This design was run with modified .lib files in place of the original ASAP7 PDK's. Gate delays, capacitances and power were changed (see the excerpt below), so these are not the results of the original ASAP7. The PDK's .lef, .gds and wire RC files are unchanged.

**config.mk**
```make
export PLATFORM = asap7
export DESIGN_NAME = dmux8_rr_arbiter
export DESIGN_NICKNAME = d
export VERILOG_FILES = /design/src/rtl/dmux8_rr_arbiter_pkg.sv /design/src/rtl/dmux8_rr_arbiter_rr_pick8.sv /design/src/rtl/dmux8_rr_arbiter.sv
export SDC_FILE = /design/constraint.sdc
export NUM_CORES = 1
export LEC_CHECK = 0
export BC_NLDM_LIB_FILES = /design/modified/asap7sc7p5t_AO_RVT_FF_nldm_211120.lib /design/modified/asap7sc7p5t_INVBUF_RVT_FF_nldm_220122.lib /design/modified/asap7sc7p5t_OA_RVT_FF_nldm_211120.lib /design/modified/asap7sc7p5t_SIMPLE_RVT_FF_nldm_211120.lib /design/modified/asap7sc7p5t_SEQ_RVT_FF_nldm_220123.lib
export BUFFER_PORTS_ARGS = -buffer_cell BUFx2_ASAP7_75t_R
export CAP_MARGIN = 20
export CORE_MARGIN = 1
export CORE_UTILIZATION = 35
export CORNER = BC
export DETAILED_ROUTE_END_ITERATION = 12
export MAX_ROUTING_LAYER = M5
export PLACE_DENSITY = 0.55
export SETUP_SLACK_MARGIN = 40.0
export SLEW_MARGIN = 20
export SYNTH_ARGS = -nofsm -noshare
export SYNTH_HDL_FRONTEND = slang
export SYNTH_SLANG_ARGS = --single-unit
```
**constraint.sdc**
```tcl
# times in ps, capacitances in fF
create_clock -name clk -period 1270 [get_ports clk]
set_clock_uncertainty 20 [all_clocks]
set_input_delay 254 -clock clk [delete_from_list [all_inputs] [get_ports clk]]
set_output_delay 254 -clock clk [all_outputs]
set_load 0.5 [all_outputs]
```
**src/rtl/dmux8_rr_arbiter_pkg.sv**
```systemverilog
// Shared definitions for the 8-way round-robin arbiter and its pick logic.
package dmux8_rr_arbiter_pkg;

  localparam int NUM_REQ = 8;
  localparam int SEL_W   = 3;

  typedef enum logic {
    ST_IDLE  = 1'b0,
    ST_GRANT = 1'b1
  } state_t;

  function automatic logic [NUM_REQ-1:0] onehot8(input logic [SEL_W-1:0] idx);
    logic [NUM_REQ-1:0] v;
    v      = '0;
    v[idx] = 1'b1;
    return v;
  endfunction

endpackage

```
**src/rtl/dmux8_rr_arbiter_rr_pick8.sv**
```systemverilog
// Rotating-priority encoder: first set request bit after 'last', wrapping 7 -> 0.
module rr_pick8
  import dmux8_rr_arbiter_pkg::*;
(
  input  logic [NUM_REQ-1:0] req,
  input  logic [SEL_W-1:0]   last,
  output logic [SEL_W-1:0]   winner,
  output logic               any
);

  logic [SEL_W-1:0] idx;
  logic             found;

  // Offset 8 wraps back to 'last' itself, so the previous owner is considered last.
  always_comb begin
    winner = '0;
    found  = 1'b0;
    idx    = '0;
    for (int i = 1; i <= NUM_REQ; i++) begin
      idx = last + SEL_W'(i);
      if (!found && req[idx]) begin
        winner = idx;
        found  = 1'b1;
      end
    end
  end

  assign any = |req;

endmodule

```
**src/rtl/dmux8_rr_arbiter.sv**
```systemverilog
// Round-robin arbiter sharing one DMux8Way-selected resource among 8 requesters,
// with owner release, request withdrawal and a hold watchdog.
module dmux8_rr_arbiter
  import dmux8_rr_arbiter_pkg::*;
#(
  parameter int MAX_HOLD = 16,
  parameter int CNT_W    = 8
) (
  input  logic               clk,
  input  logic               reset,
  input  logic [NUM_REQ-1:0] req,
  input  logic               done,
  output logic [SEL_W-1:0]   sel,
  output logic [NUM_REQ-1:0] grant,
  output logic               busy,
  output logic               timeout
);

  // Handshake: a requester holds req[i] high until served; the owner keeps req
  // high while using the resource and ends ownership with done=1 or by dropping
  // req. Each grant is followed by exactly one idle arbitration cycle.

  state_t           state;
  logic [CNT_W-1:0] cnt;
  logic [SEL_W-1:0] last;
  logic [SEL_W-1:0] pick_winner;
  logic             pick_any;
  logic             rel_wd;
  logic             rel_any;

  rr_pick8 u_pick (
    .req    (req),
    .last   (last),
    .winner (pick_winner),
    .any    (pick_any)
  );

  assign rel_wd  = (cnt == CNT_W'(MAX_HOLD - 1));
  assign rel_any = done || !req[sel] || rel_wd;

  always_ff @(posedge clk) begin
    if (reset) begin
      state   <= ST_IDLE;
      grant   <= '0;
      sel     <= '0;
      busy    <= 1'b0;
      timeout <= 1'b0;
      cnt     <= '0;
      last    <= SEL_W'(NUM_REQ - 1);
    end else begin
      timeout <= 1'b0;
      case (state)
        ST_IDLE: begin
          if (pick_any) begin
            state <= ST_GRANT;
            grant <= onehot8(pick_winner);
            sel   <= pick_winner;
            busy  <= 1'b1;
            cnt   <= '0;
            last  <= pick_winner;
          end
        end
        ST_GRANT: begin
          if (rel_any) begin
            state   <= ST_IDLE;
            grant   <= '0;
            busy    <= 1'b0;
            // Only a pure watchdog expiry counts as a forced release.
            timeout <= rel_wd && !done && req[sel];
          end else begin
            cnt <= cnt + 1'b1;
          end
        end
        default: begin
          state <= ST_IDLE;
          grant <= '0;
          busy  <= 1'b0;
        end
      endcase
    end
  end

endmodule

```
**asap7_excerpts/config.mk**
```make
# Some lines of asap7/config.mk
# A value set with ?= is a default, which the design's own settings replace.
export DONT_USE_CELLS          = *x1p*_ASAP7* *xp*_ASAP7*
export DONT_USE_CELLS          += SDF* ICG*
export IO_PLACER_H             ?= M4
export IO_PLACER_V             ?= M5
export MIN_ROUTING_LAYER       ?= M2
export MIN_CLK_ROUTING_LAYER   ?= M4
export MAX_ROUTING_LAYER       ?= M7
```
**asap7_excerpts/tech.lef**
```lef
# Some lines of asap7/lef/asap7_tech_1x_201209.lef
LAYER M1
  TYPE ROUTING ;
  DIRECTION VERTICAL ;
  PITCH 0.036 ;
  WIDTH 0.018 ;
END M1
LAYER M2
  TYPE ROUTING ;
  DIRECTION HORIZONTAL ;
  WIDTH 0.018 ;
  PITCH 0.045 0.036 ;
END M2
LAYER M3
  TYPE ROUTING ;
  DIRECTION VERTICAL ;
  PITCH 0.036 ;
  WIDTH 0.018 ;
END M3
LAYER M4
  TYPE ROUTING ;
  DIRECTION HORIZONTAL ;
  PITCH 0.048 ;
  WIDTH 0.024 ;
END M4
LAYER M5
  TYPE ROUTING ;
  DIRECTION VERTICAL ;
  PITCH 0.048 ;
  WIDTH 0.024 ;
END M5
LAYER M6
  TYPE ROUTING ;
  DIRECTION HORIZONTAL ;
  PITCH 0.064 ;
  WIDTH 0.032 ;
END M6
LAYER M7
  TYPE ROUTING ;
  DIRECTION VERTICAL ;
  PITCH 0.064 ;
  WIDTH 0.032 ;
  TYPE ROUTING ;
  DIRECTION VERTICAL ;
END M7
# Some lines of asap7/lef/asap7sc7p5t_28_R_1x_220121a.lef
SITE asap7sc7p5t
  CLASS CORE ;
  SIZE 0.054 BY 0.270 ;
END asap7sc7p5t
```
**asap7_excerpts/setRC.tcl**
```tcl
# Some lines of asap7/setRC.tcl
# Resistance in kohm and capacitance in fF, per um of wire. Final timing uses extracted values instead.
set_layer_rc -layer M2 -resistance 4.62311E-02 -capacitance 1.84542E-01
set_layer_rc -layer M3 -resistance 3.63251E-02 -capacitance 1.53955E-01
set_layer_rc -layer M4 -resistance 2.03083E-02 -capacitance 1.89434E-01
set_layer_rc -layer M5 -resistance 1.93005E-02 -capacitance 1.71593E-01
set_layer_rc -layer M6 -resistance 1.18619E-02 -capacitance 1.76146E-01
set_layer_rc -layer M7 -resistance 1.25311E-02 -capacitance 1.47030E-01
set_wire_rc -signal -resistance 3.23151E-02 -capacitance 1.73323E-01
set_wire_rc -clock -resistance 5.13971E-02 -capacitance 1.44549E-01
```
**asap7_excerpts/modified/cells.lib**
```liberty
/* Modified .lib (not the original ASAP7 values) */
/* An excerpt, not the whole library; the values are the modified ones that the flow read. It holds,
   for a selection of cell families, the type with the most total area after synthesis (run 1). Some
   cells of the worst setup path after synthesis (run 1) are included. Delay tables are given for
   some arcs of that path, cut to the rows and columns near its slews and loads. Of an arc's
   conditions, only those that set its delay on the path are kept. The other tables are samples, cut
   to their first index points. All files have the units and conditions of the first. Other cells,
   attributes and tables are omitted. */
/* /design/modified/asap7sc7p5t_AO_RVT_FF_nldm_211120.lib (modified) */
library (asap7sc7p5t_AO_RVT_FF_nldm_211120) {
  delay_model : table_lookup;
  capacitive_load_unit (1,ff);
  leakage_power_unit : "1pW";
  time_unit : "1ps";
  voltage_unit : "1V";
  nom_voltage : 0.77;
  lu_table_template (delay_template_7x7_x1) {
    variable_1 : input_net_transition;
    variable_2 : total_output_net_capacitance;
  }
  cell (AO22x1_ASAP7_75t_R) {
    area : 0.13122;
    pin (Y) {
      direction : output;
      function : "(A1 * A2) + (B1 * B2)";
      timing () {
        related_pin : "A2";
        timing_sense : positive_unate;
        timing_type : combinational;
        when : "(A1 * !B1 * !B2)";
        cell_rise (delay_template_7x7_x1) {
          index_1 ("20, 40, 80");
          index_2 ("0.72, 1.44");
          values ( \
            "25.5915, 28.6331", \
            "30.8687, 33.9381", \
            "37.7883, 40.9557" \
          );
        }
      }
    }
    pin (A1) {
      direction : input;
      capacitance : 0.444179;
    }
    pin (A2) {
      direction : input;
      capacitance : 0.48267;
    }
    pin (B1) {
      direction : input;
      capacitance : 0.47025;
    }
    pin (B2) {
      direction : input;
      capacitance : 0.498758;
    }
  }
  cell (AOI211x1_ASAP7_75t_R) {
    area : 0.17496;
    leakage_power () {
      value : 81.0281;
    }
    pin (Y) {
      direction : output;
      function : "(!A1 * !B * !C) + (!A2 * !B * !C)";
    }
    pin (A1) {
      direction : input;
      capacitance : 0.979874;
    }
    pin (A2) {
      direction : input;
      capacitance : 1.06679;
    }
    pin (B) {
      direction : input;
      capacitance : 1.04333;
    }
    pin (C) {
      direction : input;
      capacitance : 1.13386;
    }
  }
}
/* /design/modified/asap7sc7p5t_INVBUF_RVT_FF_nldm_220122.lib (modified) */
library (asap7sc7p5t_INVBUF_RVT_FF_nldm_211120) {
  lu_table_template (delay_template_7x7_x1) {
    variable_1 : input_net_transition;
    variable_2 : total_output_net_capacitance;
  }
  cell (BUFx12f_ASAP7_75t_R) {
    area : 0.26244;
    leakage_power () {
      value : 871.506;
    }
    pin (Y) {
      direction : output;
      function : "A";
    }
    pin (A) {
      direction : input;
      capacitance : 2.34158;
    }
  }
  cell (BUFx3_ASAP7_75t_R) {
    area : 0.08748;
    pin (Y) {
      direction : output;
      function : "A";
      timing () {
        related_pin : "A";
        timing_sense : positive_unate;
        timing_type : combinational;
        cell_rise (delay_template_7x7_x1) {
          index_1 ("5, 10, 20");
          index_2 ("1.44, 2.88, 5.76");
          values ( \
            "18.0946, 20.7023, 25.2229", \
            "20.4794, 23.0531, 27.5565", \
            "24.6878, 27.2922, 31.8153" \
          );
        }
      }
    }
    pin (A) {
      direction : input;
      capacitance : 0.624162;
    }
  }
  cell (INVx1_ASAP7_75t_R) {
    area : 0.04374;
    leakage_power () {
      value : 40.4441;
    }
    pin (Y) {
      direction : output;
      function : "!A";
      timing () {
        related_pin : "A";
        timing_sense : negative_unate;
        timing_type : combinational;
        cell_rise (delay_template_7x7_x1) {
          index_1 ("5, 10, 20");
          index_2 ("0.72, 1.44");
          values ( \
            "5.3025, 7.31871", \
            "6.81146, 9.03558", \
            "8.94693, 11.9012" \
          );
        }
      }
    }
    pin (A) {
      direction : input;
      capacitance : 0.704227;
    }
  }
}
/* /design/modified/asap7sc7p5t_OA_RVT_FF_nldm_211120.lib (modified) */
library (asap7sc7p5t_OA_RVT_FF_nldm_211120) {
  lu_table_template (delay_template_7x7_x1) {
    variable_1 : input_net_transition;
    variable_2 : total_output_net_capacitance;
  }
  power_lut_template (power_template_7x7_x1) {
    variable_1 : input_transition_time;
    variable_2 : total_output_net_capacitance;
  }
  cell (OA211x2_ASAP7_75t_R) {
    area : 0.11664;
    leakage_power () {
      value : 131.844;
    }
    pin (Y) {
      direction : output;
      function : "(A1 * B * C) + (A2 * B * C)";
      internal_power () {
        related_pin : "C";
        when : "(!A1 * A2 * B)";
        rise_power (power_template_7x7_x1) {
          index_1 ("5, 10");
          index_2 ("1.44, 2.88, 5.76");
          values ( \
            "0.188659, 0.193591, 0.201182", \
            "0.18691, 0.191675, 0.199331" \
          );
        }
      }
    }
    pin (A1) {
      direction : input;
      capacitance : 0.476226;
    }
    pin (A2) {
      direction : input;
      capacitance : 0.501969;
    }
    pin (B) {
      direction : input;
      capacitance : 0.384575;
    }
    pin (C) {
      direction : input;
      capacitance : 0.39359;
    }
  }
  cell (OA21x2_ASAP7_75t_R) {
    area : 0.10206;
    pin (Y) {
      direction : output;
      function : "(A1 * B) + (A2 * B)";
      timing () {
        related_pin : "A2";
        timing_sense : positive_unate;
        timing_type : combinational;
        cell_rise (delay_template_7x7_x1) {
          index_1 ("10, 20");
          index_2 ("1.44, 2.88");
          values ( \
            "21.4045, 24.6798", \
            "24.9213, 28.188" \
          );
        }
      }
    }
    pin (A1) {
      direction : input;
      capacitance : 0.544154;
    }
    pin (A2) {
      direction : input;
      capacitance : 0.570671;
    }
    pin (B) {
      direction : input;
      capacitance : 0.559962;
    }
  }
}
/* /design/modified/asap7sc7p5t_SIMPLE_RVT_FF_nldm_211120.lib (modified) */
library (asap7sc7p5t_SIMPLE_RVT_FF_nldm_250407) {
  lu_table_template (delay_template_7x7) {
    variable_1 : input_net_transition;
    variable_2 : total_output_net_capacitance;
  }
  power_lut_template (power_template_7x7) {
    variable_1 : input_transition_time;
    variable_2 : total_output_net_capacitance;
  }
  cell (AND2x2_ASAP7_75t_R) {
    area : 0.08748;
    cell_leakage_power : 116.979;
    leakage_power () {
      value : 116.979;
    }
    pin (Y) {
      direction : output;
      function : "(A * B)";
    }
    pin (A) {
      direction : input;
      capacitance : 0.480698;
    }
    pin (B) {
      direction : input;
      capacitance : 0.490459;
    }
  }
  cell (AND4x1_ASAP7_75t_R) {
    area : 0.10206;
    pin (Y) {
      direction : output;
      function : "(A * B * C * D)";
      timing () {
        related_pin : "C";
        timing_sense : positive_unate;
        timing_type : combinational;
        cell_rise (delay_template_7x7) {
          index_1 ("10, 20, 40");
          index_2 ("0.72, 1.44");
          values ( \
            "33.4093, 37.7994", \
            "35.5929, 39.9717", \
            "38.9348, 43.4541" \
          );
        }
      }
    }
    pin (A) {
      direction : input;
      capacitance : 0.558952;
    }
    pin (B) {
      direction : input;
      capacitance : 0.52178;
    }
    pin (C) {
      direction : input;
      capacitance : 0.520294;
    }
    pin (D) {
      direction : input;
      capacitance : 0.535548;
    }
  }
  cell (NAND2x1_ASAP7_75t_R) {
    area : 0.08748;
    cell_leakage_power : 83.9762;
    leakage_power () {
      value : 83.9762;
    }
    pin (Y) {
      direction : output;
      function : "(!A) + (!B)";
      timing () {
        related_pin : "A";
        timing_sense : negative_unate;
        timing_type : combinational;
        cell_rise (delay_template_7x7) {
          index_1 ("5, 10, 20");
          index_2 ("0.72, 1.44, 2.88");
          values ( \
            "9.46103, 11.9038, 16.6521", \
            "11.4607, 13.918, 18.6987", \
            "14.999, 17.9229, 22.8921" \
          );
        }
      }
      internal_power () {
        related_pin : "B";
        rise_power (power_template_7x7) {
          index_1 ("5, 10");
          index_2 ("0.72, 1.44");
          values ( \
            "0.202014, 0.220866", \
            "0.184248, 0.200605" \
          );
        }
      }
    }
    pin (A) {
      direction : input;
      capacitance : 0.917133;
    }
    pin (B) {
      direction : input;
      capacitance : 0.918467;
    }
  }
  cell (NOR2x1_ASAP7_75t_R) {
    area : 0.08748;
    cell_leakage_power : 50.9189;
    leakage_power () {
      value : 50.9189;
    }
    pin (Y) {
      direction : output;
      function : "(!A * !B)";
      timing () {
        related_pin : "A";
        timing_sense : negative_unate;
        timing_type : combinational;
        cell_rise (delay_template_7x7) {
          index_1 ("5, 10");
          index_2 ("0.72, 1.44, 2.88");
          values ( \
            "7.55087, 9.65316, 13.765", \
            "8.90717, 11.0766, 15.2089" \
          );
        }
      }
    }
    pin (A) {
      direction : input;
      capacitance : 0.893341;
    }
    pin (B) {
      direction : input;
      capacitance : 0.905436;
    }
  }
  cell (OR3x1_ASAP7_75t_R) {
    area : 0.08748;
    cell_leakage_power : 74.9909;
    leakage_power () {
      value : 74.9909;
    }
    pin (Y) {
      direction : output;
      function : "(A) + (B) + (C)";
      timing () {
        related_pin : "C";
        timing_sense : positive_unate;
        timing_type : combinational;
        cell_rise (delay_template_7x7) {
          index_1 ("10, 20, 40");
          index_2 ("1.44, 2.88, 5.76");
          values ( \
            "17.1321, 21.7814, 30.8107", \
            "19.914, 24.5891, 33.6439", \
            "23.5141, 28.177, 37.2921" \
          );
        }
      }
    }
    pin (A) {
      direction : input;
      capacitance : 0.758286;
    }
    pin (B) {
      direction : input;
      capacitance : 0.711297;
    }
    pin (C) {
      direction : input;
      capacitance : 0.749671;
    }
  }
  cell (XNOR2x2_ASAP7_75t_R) {
    area : 0.16038;
    cell_leakage_power : 293.293;
    leakage_power () {
      value : 293.293;
    }
    pin (Y) {
      direction : output;
      function : "(A * B) + (!A * !B)";
      timing () {
        related_pin : "A";
        timing_sense : non_unate;
        timing_type : combinational;
        cell_rise (delay_template_7x7) {
          index_1 ("5, 10");
          index_2 ("1.44, 2.88");
          values ( \
            "26.3338, 29.2134", \
            "27.8012, 30.6876" \
          );
        }
      }
    }
    pin (A) {
      direction : input;
      capacitance : 0.876614;
    }
    pin (B) {
      direction : input;
      capacitance : 0.821615;
    }
  }
}
/* /design/modified/asap7sc7p5t_SEQ_RVT_FF_nldm_220123.lib (modified) */
library (asap7sc7p5t_SEQ_RVT_FF_nldm_220123) {
  lu_table_template (delay_template_7x7) {
    variable_1 : input_net_transition;
    variable_2 : total_output_net_capacitance;
  }
  power_lut_template (passive_power_template_7x1) {
    variable_1 : input_transition_time;
  }
  cell (DFFHQNx1_ASAP7_75t_R) {
    area : 0.2916;
    leakage_power () {
      value : 223.033;
    }
    pin (QN) {
      direction : output;
      function : "IQN";
      timing () {
        related_pin : "CLK";
        timing_sense : non_unate;
        timing_type : rising_edge;
        cell_rise (delay_template_7x7) {
          index_1 ("5, 10");
          index_2 ("0.72, 1.44");
          values ( \
            "47.2569, 51.9207", \
            "49.4589, 54.067" \
          );
        }
      }
    }
    pin (CLK) {
      direction : input;
      capacitance : 0.391508;
      internal_power () {
        when : "(!D * !QN)";
        fall_power (passive_power_template_7x1) {
          index_1 ("5, 10");
          values ( \
            "0.905123, 0.897817" \
          );
        }
      }
    }
    pin (D) {
      direction : input;
      capacitance : 0.466012;
    }
    ff (IQN,IQNN) {
      clocked_on : "CLK";
      next_state : "!D";
    }
  }
}
```
# results with the modified .lib
* Use of the excerpt's cells after synthesis (run 1)
** Cells by type
- DFFHQNx1 :: count 25, area 7.290 um^2
- OA211x2 :: count 18, area 2.100 um^2
- NAND2x1 :: count 18, area 1.575 um^2
- AND2x2 :: count 15, area 1.312 um^2
- OR3x1 :: count 15, area 1.312 um^2
- INVx1 :: count 29, area 1.268 um^2
- AOI211x1 :: count 6, area 1.050 um^2
- XNOR2x2 :: count 6, area 0.962 um^2
- NOR2x1 :: count 10, area 0.875 um^2
- OA21x2 :: count 6, area 0.612 um^2
- BUFx12f :: count 2, area 0.525 um^2
- AND4x1 :: count 3, area 0.306 um^2
- AO22x1 :: count 2, area 0.262 um^2
- BUFx3 :: count 3, area 0.262 um^2
- types not in the excerpt (24) :: count 79, area 9.798 um^2
- all cells :: count 237, area 29.510 um^2

* Slew, load and delay along the worst setup path after synthesis (run 1)
No wires, ideal clock.
** Start of the path
- Path type :: input -> register
- Arrival at the input port :: 254.0 ps
** Arc by arc
- AND2x2 :: arc B -> Y, edges fall -> fall, slew at the input 0.0 ps, load 2.01 fF, arc delay 20.0 ps, output arrival 274.0 ps
- AOI211x1 :: arc B -> Y, edges fall -> rise, slew at the input 13.3 ps, load 1.47 fF, arc delay 17.8 ps, output arrival 291.8 ps
- OR3x1 :: arc C -> Y, edges rise -> rise, slew at the input 30.2 ps, load 3.44 fF, arc delay 28.2 ps, output arrival 320.0 ps
- AND4x1 :: arc C -> Y, edges rise -> rise, slew at the input 26.9 ps, load 0.62 fF, arc delay 36.2 ps, output arrival 356.2 ps
- BUFx3 :: arc A -> Y, edges rise -> rise, slew at the input 15.3 ps, load 5.03 fF, arc delay 28.7 ps, output arrival 384.9 ps
- AND4x2 :: arc A -> Y, edges rise -> rise, slew at the input 20.9 ps, load 2.92 fF, arc delay 47.4 ps, output arrival 432.3 ps
- AO22x1 :: arc A2 -> Y, edges rise -> rise, slew at the input 25.4 ps, load 0.70 fF, arc delay 26.9 ps, output arrival 459.2 ps
- OR4x2 :: arc C -> Y, edges rise -> rise, slew at the input 11.6 ps, load 6.01 fF, arc delay 25.1 ps, output arrival 484.3 ps
- AND3x1 :: arc A -> Y, edges rise -> rise, slew at the input 24.3 ps, load 0.57 fF, arc delay 30.5 ps, output arrival 514.8 ps
- OA21x2 :: arc A2 -> Y, edges rise -> rise, slew at the input 13.1 ps, load 0.47 fF, arc delay 20.3 ps, output arrival 535.0 ps
** End of the path
- Data arrival time :: 535.0 ps
- Data required time :: 1228.7 ps
- Path slack :: 693.7 ps

# results with the modified .lib
==> results of run 1 <==
[path summary, 6_finish.rpt]
path	start	endpoint	slack [ps]	cells after the start
max	req[4]	grant[5]	697	9
min	busy	busy	41	1
max reg2reg	last[1]	grant[5]	744	8
min reg2reg	busy	busy	41	1
[cell families after synthesis]
kind of cell | Yosys count | synth area share [%]
AO/OA/AOI/OAI | 69 | 31.4
XOR/XNOR | 10 | 5.43
buffers and inverters | 40 | 8.75
flip-flops | 25 | 24.7
AND/OR/NAND/NOR | 93 | 29.7
[registers in the layout, indices dropped and copies added, names as in the netlist]
register  flops
last          3
busy          1
timeout       1
cnt           8
grant         8
sel           3
state         1
[layout by cell type, fill, tap and decap left out, drive strengths merged, types with 5 or more instances in the layout]
| cell type | instances |
|---|---|
| INV | 30 |
| BUF | 27 |
| DFFHQN | 25 |
| NAND2 | 18 |
| OA211 | 18 |
| OR3 | 16 |
| AND2 | 15 |
| AND3 | 11 |
| NOR2 | 10 |
| AO21 | 10 |
| OR4 | 9 |
| XNOR2 | 6 |
| AOI211 | 6 |
| OA21 | 6 |
| AND4 | 5 |
[critical path, delay by kind of cell]
family,cells,cell delay [ps]
buffers and inverters,1,27
AOI/OAI and AO/OA,3,135
and+or+nand+nor,5,176
[final cells by class]
| type | instances | area share (%) |
|---|---|---|
| Multi-Input combinational cell | 172 | 61.0 |
| Sequential cell | 25 | 22.7 |
| Tap cell | 66 | 5.98 |
| Timing Repair Buffer | 23 | 5.21 |
| Inverter | 30 | 4.21 |
| Clock buffer | 4 | 0.906 |
[power groups by stage]
stage                     clock, mW  combinational, mW  sequential (mW)
final                        0.0114              0.168           0.0629
after global routing         0.0125              0.175           0.0639
after CTS                    0.0116              0.167           0.0632
after detailed placement          0              0.167           0.0647
after global placement            0              0.168           0.0648
after floorplan                   0              0.161           0.0561
[metal layers]
layer	track usage [%]	routed length, µm
M6	-	0
M4	1.36	24
M7	-	0
M5	0.877	12
M3	10.5	255
M2	13.1	256
==> results by stage, run 1 <==
Detailed routing:
- The via count normalized by instance count is 6.83.
- The first TritonRoute pass finished after 4 iterations.
- The first routing iteration left 53 violations.
- For this run, design rule violations remaining after detail routing come to 0.
- The routed wire length per instance is 1.72 µm.
- The detail route stage leaves a number of antenna-violating nets equal to 0.
- The via total after detailed routing is 2184.
- The routed design has 550 µm of wire.

Setup path:
- The slowest cell on the critical path is AND4x1_ASAP7_75t_R.
- The critical path in this run is classified as in2reg.
- STA classifies the critical path endpoint as a register.
- STA puts the critical path data required time at 1291 ps.
- The worst path arrival time is 594 ps.
- The worst setup path is launched from a primary input.
- The largest single stage delay on the critical path is 62 ps.
- The signal on the critical path passes through BUFx2, NAND2x1, OA211x2, OR3x1, AND4x1, AND4x2, AOI211x1, OA33x2, NOR2x1.
- In this run the worst path has a maximum fanout of 6.

Floorplan:
- 24 I/O pins were placed.
- After floorplanning, the core was divided into 33 placement rows.
- The effective utilization at floorplan is 36.3%.
- The die covers 125 µm².
- The die outline width is 11.2 µm.
- The die is 11.2 µm tall.
- The total core area is 81.3 µm².

Clocking:
- In this run the number of H-tree levels came out at 1.
- Buffers inserted to repair hold after CTS numbered 0.
- The post-CTS setup-driven buffer insertion count is 0.
- The tree is rooted in a BUFx2_ASAP7_75t_R.
- The deepest clock path buffer count is 2.
- Gates resized during post-CTS repair numbered 0.
- The clock latency reported for the late side of the worst-skew pair is 55 ps.
- The clock net sink count is 25.
- After clock tree synthesis, the clock-pin slew on the worst setup and hold paths is 40 ps.
- The number of buffers created by CTS is 3.
- The CTS tree is done.

Timing:
- Setup repair after global routing left no endpoint under its margin.
- The number of max-slew violations in the final report is 0.
- The number of hold-slack violations in the final timing report is 0.
- Summed over all failing endpoints, the final setup total negative slack is 0 ps.
- In the finished design, the share of the clock period the worst path needs comes to 45.1%.
- At the pin with the least slew margin, the transition time is slightly above 200 ps.
- The worst path needs 573 ps of the cycle, external delays included.
- The fmax is 1.74 GHz.
- The worst pin sits at a relative slew slack of 36.7%.
- Setup violations remaining at the end of the flow were counted as 0.
- The final hold slack is 41.1 ps.
- In the post-route analysis, the smallest setup slack over all paths is 697 ps.

Cells and area:
- The area of all placed cells without fillers is 32.2 µm².
- After the flow finishes, the layout carries non-filler instances totaling 320.
- Summing all multi-input logic gate instances after layout gives 19.6 µm².
- For this run, the share of the core covered by cells in the final layout is 39.6%.
- The proportion of layout cells with a drive suffix above 1 is a little under two fifths.
- The register area is 7.29 µm².
- The layout has 417 filler cells.
- The final layout contains 266 nets.
- The area growth from synthesis to layout is 9.04%.
- The count of antenna diodes in the layout is 0.

Global routing:
- The number of global-route vias before repair is approximately 2000.
- The first-pass GRT wire length is around 900 µm.
- The largest net degree at the start of global routing is 27.
- In the global route stage, overall resource usage came out at 6.96%.
- Summed over all layers, the global routing overflow is 0.

Power:
- Power comes to ~0.24 mW.
- The worst voltage drop across the vdd grid is 0.00118 V.
- The internal power is 0.136 mW.
- The part of the total power dissipated in sequential elements is 26.0%.
- Summed over all cells, the static leakage comes to 26.2 nW.
- The share of total power dissipated in the clock network is under 10%.
- In this run the power density over the cells is ~7500 nW/µm².
- Net switching is 43.8% of the power.
- The net switching power is 0.106 mW.
- The relative contribution of combinational cells to total power is about 70%.

Placement:
- At the end of routability-driven placement, the weighted congestion stood at 0.616.
- Timing analysis after detailed placement gives a worst setup slack of about 640 ps.
- Detailed placement finished with a half-perimeter wire length of 431 µm.
- The number of instances in the placed design is 316.
- The number of port buffers is 23.
- The area of placed instances is between 30 and 40 µm².

Yosys:
- The commonest register cell after synthesis is DFFHQNx1_ASAP7_75t_R.
- The dominant cell by count in the synthesized netlist is INVx1_ASAP7_75t_R.
- The number of flip-flops and latches in the synthesized netlist is 25.
- The post-synthesis instance area is 29.5 µm².
- After synthesis, the most frequently instantiated cells are INVx1_ASAP7_75t_R, DFFHQNx1_ASAP7_75t_R, NAND2x1_ASAP7_75t_R, OA211x2_ASAP7_75t_R.
- The share of synthesized flip-flops with an asynchronous set or reset is 0%.
- Synthesis produced a netlist with a net count of 248.
- The sequential area share after synthesis is 24.7%.
- The synthesized area per cell is 0.125 µm².
- The cell count after synthesis is 237.
- The number of different library cells used by synthesis comes to 38.
- For this run, the number of Yosys warnings is 1.
- Sorting the synthesized cells by area gives the leading types as DFFHQNx1_ASAP7_75t_R, OA211x2_ASAP7_75t_R, NAND2x1_ASAP7_75t_R.
- The top cell type by total area after synthesis is DFFHQNx1_ASAP7_75t_R.
- The portion of synthesized cell area occupied by the leading cell type is between 20% and 30%.

Min path:
- The class of the tightest hold or removal check is reg2reg.

Run:
- The tool flagged a number of max-cap violations equal to 0.

Run status:
- The run finished with clean final reports.
Power figures use the tool's default switching activity.
==> run 2: changes to the inputs <==
--- a/config.mk
+++ b/config.mk
@@ -13,7 +13,7 @@
 export CORNER = BC
 export DETAILED_ROUTE_END_ITERATION = 12
 export MAX_ROUTING_LAYER = M5
-export PLACE_DENSITY = 0.55
+export PLACE_DENSITY = 0.57
 export SETUP_SLACK_MARGIN = 40.0
 export SLEW_MARGIN = 20
 export SYNTH_ARGS = -nofsm -noshare
==> constraint.sdc (replaced) <==
# times in ps, capacitances in fF
create_clock -name clk -period 495 [get_ports clk]
set_clock_uncertainty 20 [all_clocks]
set_input_delay 99 -clock clk [delete_from_list [all_inputs] [get_ports clk]]
set_output_delay 99 -clock clk [all_outputs]
set_load 0.5 [all_outputs]
# results with the modified .lib
==> run 2 against run 1 <==
Sequential power is 130% higher; worst hold slack worse by 0.72 ps; combinational power grew to 2.7 times the previous value; highest routed layer unchanged; sequential share of layout area is 0.27 points lower; register-to-register slack worse by 690 ps; clock-buffer cell count stayed put; first-iteration DRC count is 19% higher; via count is 0.50% lower; clock power grew to 2.9 times the previous value; utilization is 0.56 points higher; final cell count is 0.94% higher; total power grew to 2.6 times the previous value.
==> results by stage, run 2 (synthesis gave the netlist of run 1 again) <==
Run status:
- The run finished with clean final reports.

Timing:
- The final worst setup slack is 52.9 ps (-644 ps).
- The number of max-slew violations in the final report is 0 (unchanged).
- The shortest period the worst path allows is 442 ps.
- Timing would allow up to approximately 2.3 GHz.
- The number of endpoints failing setup at the final stage came to 0 (unchanged).
- The final hold slack is 40.4 ps (-0.718 ps).
- Setup repair after global routing left no endpoint under its margin.
- The summed negative setup slack over all endpoints came to 0 ps (unchanged).
- The number of hold-slack violations in the final timing report is 0 (unchanged).
- The max-slew headroom at the worst pin was 77.5% (+41 points).
- The slew at the pin closest to its max-slew limit is 72.0 ps (-131 ps).
- In the finished design, the share of the clock period the worst path needs comes to 89.3%.

Detailed routing:
- The routed wire length per instance is 1.71 µm (-0.39%).
- The via count normalized by instance count was 6.73 (-1.4%).
- The post-detailed-routing wire length is 553 µm (+0.55%).
- The via total after detailed routing came to 2173 (-0.50%).
- The number of DRC markers after the initial detailed-route iteration is 63 (+19%).
- The number of remaining DRC errors is 0 (unchanged).
- The remaining antenna violation count after routing is 0 (unchanged).
- The number of optimization iterations in the first detailed-route pass came to 4 (unchanged).

Power:
- The post-layout total power is 0.628 mW (+160%).
- The leakage component of the power is 27.0 nW (+3.1%).
- The relative contribution of combinational cells to total power is 71.3% (+2.0 points).
- The power share of the clock group is 5.3% (+0.6 points).
- The power per cell area was 19200 nW/µm² (+160%).
- The internal power came to 0.354 mW (+160%).
- The switching share of total power is 43.5% (-0.27 points).
- The worst voltage drop across the vdd grid is 0.00303 V (+160%).
- The net switching power was 0.273 mW (+160%).
- The part of the total power dissipated in sequential elements is 23.4% (-2.6 points).

Setup path:
- The number of buffers and inverters on the critical path is 1 (unchanged).
- The largest fanout of any net on the critical path is 14 (+8).
- The critical path goes through BUFx4f, NAND2x1, XNOR2x2, OR3x1, AND4x2, AND4x2, AOI211x1, OA33x2, NOR2x1.
- The setup path with the least slack is of type reg2reg.
- The worst stage delay on the critical path came to 64 ps (about the same).
- STA classifies the critical path startpoint as a register.
- The largest individual stage delay along the critical path comes from the cell DFFHQNx1_ASAP7_75t_R.
- The required time of the critical path is 515 ps (-776 ps).
- The worst path arrival time is 462 ps (-132 ps).
- The endpoint type of the worst setup path is a register.
- The kind of cell with the highest combined delay along the critical path is simple AND/OR/NAND/NOR gates.
- Among the stages of the critical path, the cell type that occurs most often is AND4x2_ASAP7_75t_R.

Floorplan:
- The total die area is 125 µm² (unchanged).
- The die boundary height is 11.2 µm (unchanged).
- The number of rows created at floorplan was 33 (unchanged).
- The die outline width is 11.2 µm (unchanged).
- The total core area is 81.3 µm² (unchanged).
- The I/O pin count is 24 (unchanged).
- The effective utilization at floorplan came to 36.3% (unchanged).

Global routing:
- The first-pass GRT wire length is 913 µm (+1.3%).
- The most utilized layer in the global route result is M2.
- The number of global-route vias before repair was 2027 (+1.3%).
- The largest net degree at the start of global routing came to 27 (unchanged).
- The routing usage on M4 was 1.62% (+0.26 points).
- The overflow left after global routing came to 0 (unchanged).
- The M3 track demand over resource in global routing was 11.1% (+0.55 points).
- The global-route total usage across every layer is 7.06% (+0.099 points).
- The M2 capacity usage during global routing is 12.9% (-0.21 points).

Placement:
- The total half-perimeter wirelength after legalization and detailed placement is 441 µm (+2.2%).
- The worst slack at placement is 23.7 ps (-612 ps).
- The global placer's final weighted congestion was 0.609 (-1.1%).
- The number of port buffers is 23 (unchanged).

Cells and area:
- The top cell types in the final layout, fill and taps aside, are INVx1_ASAP7_75t_R, BUFx2_ASAP7_75t_R, DFFHQNx1_ASAP7_75t_R, NAND2x1_ASAP7_75t_R, OA211x2_ASAP7_75t_R.
- Relative to the synthesized area, the layout overhead comes to 10.6%.
- The count of antenna diodes in the layout is 0 (unchanged).
- The final core area utilization is 40.1% (+0.56 points).
- The proportion of layout cells with a drive suffix above 1 was 39.7% (+1.5 points).
- The final net count was 269 (+1.1%).
- The most common cell after layout, fill and taps aside is INVx1_ASAP7_75t_R.
- The largest registers in the layout are cnt: 8 flops, grant: 8 flops.

Clocking:
- The clock latency reported for the late side of the worst-skew pair was 55 ps (about the same).
- Clock tree synthesis selected as its root buffer the cell BUFx2_ASAP7_75t_R.
- The CTS tree is done.
- The clock slew seen by the registers of the worst setup and hold paths is 41 ps (about the same).
- The post-CTS setup-driven buffer insertion count came to 0 (unchanged).
- The deepest clock path buffer count is 2 (unchanged).
- The number of buffers created by CTS is 3 (unchanged).
- The number of H-tree levels was 1 (unchanged).
- The clock net sink count is 25 (unchanged).

Min path:
- The path class of the tightest hold or removal check is reg2reg.

Run:
- The number of violations of the max-capacitance limit is 0 (unchanged).
==> run 2: cell count changes in the layout (fill, tap and decap cells not counted) <==
cell / previous run / this run
BUFx2_ASAP7_75t_R: 27 / 26
DFFHQNx1_ASAP7_75t_R: 25 / 24
BUFx3_ASAP7_75t_R: 0 / 1
AND4x1_ASAP7_75t_R: 3 / 2
BUFx6f_ASAP7_75t_R: 0 / 2
BUFx4f_ASAP7_75t_R: 0 / 1
DFFHQNx2_ASAP7_75t_R: 0 / 1
AND4x2_ASAP7_75t_R: 2 / 3
==> run 2: routing by layer <==
layer	wire length, µm	part of all wire [%]
M2	254	46
M3	262	47
M4	25	4.5
M5	10	1.8
M6	0	0
M7	0	0
==> run 2: final cells by class <==
| type | count | area, µm² |
|---|---|---|
| Clock buffer | 4 | 0.365 |
| Fill cell | 448 | 48.7 |
| Inverter | 30 | 1.36 |
| Multi-Input combinational cell | 172 | 19.7 |
| Sequential cell | 25 | 7.30 |
| Tap cell | 66 | 1.92 |
| Timing Repair Buffer | 26 | 2.03 |
==> run 2: stage by stage <==
stage	instance area (µm²)	std cells
2_1_floorplan	29.5	237
3_3_place_gp	32.2	319
3_5_place_dp	32.2	319
4_1_cts	32.6	323
5_1_grt	32.6	323
6_report	32.6	323
==> run 2: worst paths after layout <==
check | start | to | slack, ps | depth (start not counted)
min | busy | busy | 40 | 1
min reg2reg | busy | busy | 40 | 1
max reg2reg | last[0] | grant[5] | 53 | 9
max | last[0] | grant[5] | 53 | 9
==> run 2: power by group through the flow <==
stage          logic [mW]  registers, mW  clock network [mW]
2_1_floorplan       0.413          0.144                   0
5_1_grt             0.468          0.148              0.0360
3_3_place_gp        0.447          0.151                   0
3_5_place_dp        0.445          0.151                   0
6_report            0.447          0.147              0.0332
4_1_cts             0.446          0.147              0.0341
==> run 2: repair_timing <==
item	4_1_cts	5_1_grt
hold buffers	0	0
endpoints found under the setup margin	0	12
resized for setup	0	3
==> run 3: changes to the inputs <==
--- a/config.mk
+++ b/config.mk
@@ -13,7 +13,7 @@
 export CORNER = BC
 export DETAILED_ROUTE_END_ITERATION = 12
 export MAX_ROUTING_LAYER = M5
-export PLACE_DENSITY = 0.57
+export PLACE_DENSITY = 0.56
 export SETUP_SLACK_MARGIN = 40.0
 export SLEW_MARGIN = 20
 export SYNTH_ARGS = -nofsm -noshare
# results with the modified .lib
==> run 3 against run 2 <==
Register-to-register slack better by 3 ps; combinational power up 3%; first-iteration DRC count down 17%; sequential share of layout area down 0.34 points; wire length up 3.3%; critical path depth up 1; die area unchanged; worst hold slack worse by 0.13 ps; largest power group unchanged; final cell count up 2.2%.
==> results by stage, run 3 (synthesis gave the netlist of run 1 again) <==
Run status:
- The run finished with clean final reports.

Setup path:
- The path type of the worst setup path is reg2reg.
- The endpoint type of the worst setup path is a register.
- The largest fanout of any net on the critical path was 9 (-5).
- The worst path arrival time is 461 ps (about the same).
- The worst register-to-register path begins at last[0].
- The critical path launch point is last[0].
- STA classifies the critical path startpoint as a register.
- The required time of the critical path is 517 ps (+2 ps).

Cells and area:
- In the layout the commonest cells are INVx1_ASAP7_75t_R, BUFx2_ASAP7_75t_R, DFFHQNx1_ASAP7_75t_R, NAND2x1_ASAP7_75t_R, OA211x2_ASAP7_75t_R.
- The area growth from synthesis to layout is 12.3%.
- The non-filler instance count after layout is 330 (+2.2%).
- The final net count is 276 (+2.6%).
- The largest registers in the layout are cnt: 8 flops, grant: 8 flops.
- The count of antenna diodes in the layout is 0 (unchanged).
- The proportion of layout cells with a drive suffix above 1 is 41.3% (+1.6 points).
- The most common cell after layout, fill and taps aside is INVx1_ASAP7_75t_R.

Global routing:
- The overflow left after global routing was 0 (unchanged).
- The first-pass GRT wire length was 890 µm (-2.5%).
- The number of global-route vias before repair came to 2004 (-1.1%).
- The largest net degree at the start of global routing came to 27 (unchanged).
- The global-route total usage across every layer is 6.93% (-0.13 points).

Floorplan:
- The I/O pin count came to 24 (unchanged).
- The number of rows created at floorplan is 33 (unchanged).
- The total die area was 125 µm² (unchanged).
- The die boundary height is 11.2 µm (unchanged).
- The effective utilization at floorplan came to 36.3% (unchanged).
- The die outline width is 11.2 µm (unchanged).
- The total core area is 81.3 µm² (unchanged).

Detailed routing:
- The M4 wire length is 37 µm (+48%).
- The length of routed wiring on M2 came to 248 µm (-2.4%).
- The routed wire length per instance is 1.73 µm (+1.1%).
- The amount of wire on M3 after detailed routing came to 272 µm (+3.8%).
- The number of remaining DRC errors is 0 (unchanged).
- The post-detailed-routing wire length is 571 µm (+3.3%).
- The number of optimization iterations in the first detailed-route pass is 3 (-1).
- The via count normalized by instance count is 6.77 (+0.67%).
- The remaining antenna violation count after routing is 0 (unchanged).
- The via total after detailed routing is 2235 (+2.9%).
- The number of DRC markers after the initial detailed-route iteration is 52 (-17%).

Timing:
- The max-slew headroom at the worst pin is 76.5% (-0.96 points).
- The number of max-slew violations in the final report came to 0 (unchanged).
- The number of hold-slack violations in the final timing report is 0 (unchanged).
- The slew at the pin closest to its max-slew limit is 75.1 ps (+3.09 ps).
- The number of endpoints failing setup at the final stage is 0 (unchanged).
- The shortest period the worst path allows was 439 ps (-3.25 ps).
- The post-route clock period utilization is 88.6% (-0.66 points).
- The fmax is 2.28 GHz (+0.74%).
- Setup repair after global routing left no endpoint under its margin.
- The summed negative setup slack over all endpoints is 0 ps (unchanged).

Run:
- The number of violations of the max-capacitance limit was 0 (unchanged).

Clocking:
- The clock latency reported for the late side of the worst-skew pair is 59 ps (+4 ps).
- The clock net sink count is 25 (unchanged).
- The CTS tree is done.
- The number of H-tree levels is 1 (unchanged).
- The number of buffers created by CTS is 3 (unchanged).
- The clock root buffer is BUFx2_ASAP7_75t_R.
- The clock slew seen by the registers of the worst setup and hold paths is 47 ps (+6 ps).
- The deepest clock path buffer count is 2 (unchanged).

Power:
- The worst voltage drop across the vdd grid is 0.00296 V (-2.3%).
- The leakage component of the power was 27.6 nW (+2.1%).
- The power per cell area is 19200 nW/µm² (about the same).

Placement:
- The global placer's final weighted congestion is 0.596 (-2.1%).
- The number of instances in the placed design is 321 (+0.63%).
- The number of port buffers is 23 (unchanged).
- The total half-perimeter wirelength after legalization and detailed placement is 434 µm (-1.6%).

Min path:
- The class of the tightest hold or removal check is reg2reg.
- In this run the most critical hold path is launched from busy.
[run 3: cell count changes in the layout (fill, tap and decap cells not counted)]
cell / previous run / this run
BUFx3_ASAP7_75t_R: 1 / 7
BUFx4f_ASAP7_75t_R: 1 / 0
BUFx6f_ASAP7_75t_R: 2 / 1
INVx4_ASAP7_75t_R: 1 / 2
BUFx2_ASAP7_75t_R: 26 / 28
[run 3: routing by layer]
metal  GRT usage (%)  part of all wire [%]  vias to the layer above
M4              1.40                   6.5                       13
M6                 -                     0                        0
M1                 -                     -                      913
M5             0.809                   2.3                        0
M3              10.1                    48                       95
M2              13.5                    43                     1214
M7                 -                     0                        -
[run 3: critical path, stage by stage, from the launching register on]
cell                  delay, ps
DFFHQNx2_ASAP7_75t_R         81
INVx1_ASAP7_75t_R            25
BUFx3_ASAP7_75t_R            35
AOI211x1_ASAP7_75t_R         20
OR3x2_ASAP7_75t_R            45
OA211x2_ASAP7_75t_R          39
AO21x1_ASAP7_75t_R           22
AO32x1_ASAP7_75t_R           30
OR4x2_ASAP7_75t_R            50
OA33x2_ASAP7_75t_R           43
NOR2x1_ASAP7_75t_R            8
[run 3: final timing paths]
path,slack [ps],endpoint,cells after the start
worst max-delay path,56,grant[1],10
worst min-delay path,40,busy,1
worst max register to register,56,grant[1],10
worst min register to register,40,busy,1
[run 3: repair_timing]
item,in CTS,in global routing
setup buffers,2,2
resized for setup,1,1
setup endpoints to repair,9,8
pin swaps,0,1
gates cloned,0,1
hold buffers,0,0
[run 3: metrics by stage]
step	utilization, %	total power, mW	setup WS, ps	cell area (µm²)	hold slack (ps)
floorplan	-	0.557	70.5	29.5	34.5
global placement	39.8	0.601	26.4	32.4	36.7
detailed placement	39.8	0.598	23.6	32.4	36.9
CTS	40.4	0.631	44.1	32.9	41.3
global route	40.7	0.660	42.9	33.1	44.0
finish	40.7	0.637	56.2	33.1	40.3
[run 3: area by class of cell]
cell class                 instances  area [µm²]
sequential                        25        7.30
inverter                          30        1.36
fill                             442        48.2
timing repair buffer              33        2.58
tap                               66        1.92
multi-input combinational        172        19.7
clock inverter                     1      0.0875
clock buffer                       3       0.219
[run 3: power breakdown]
part	switching, mW	internal, mW	leakage (nW)	total [mW]
sequential	0.0134	0.133	5.98	0.147
combinational	0.244	0.216	21.3	0.459
clock	0.0217	0.00934	0.299	0.0310
total	0.279	0.358	27.6	0.637
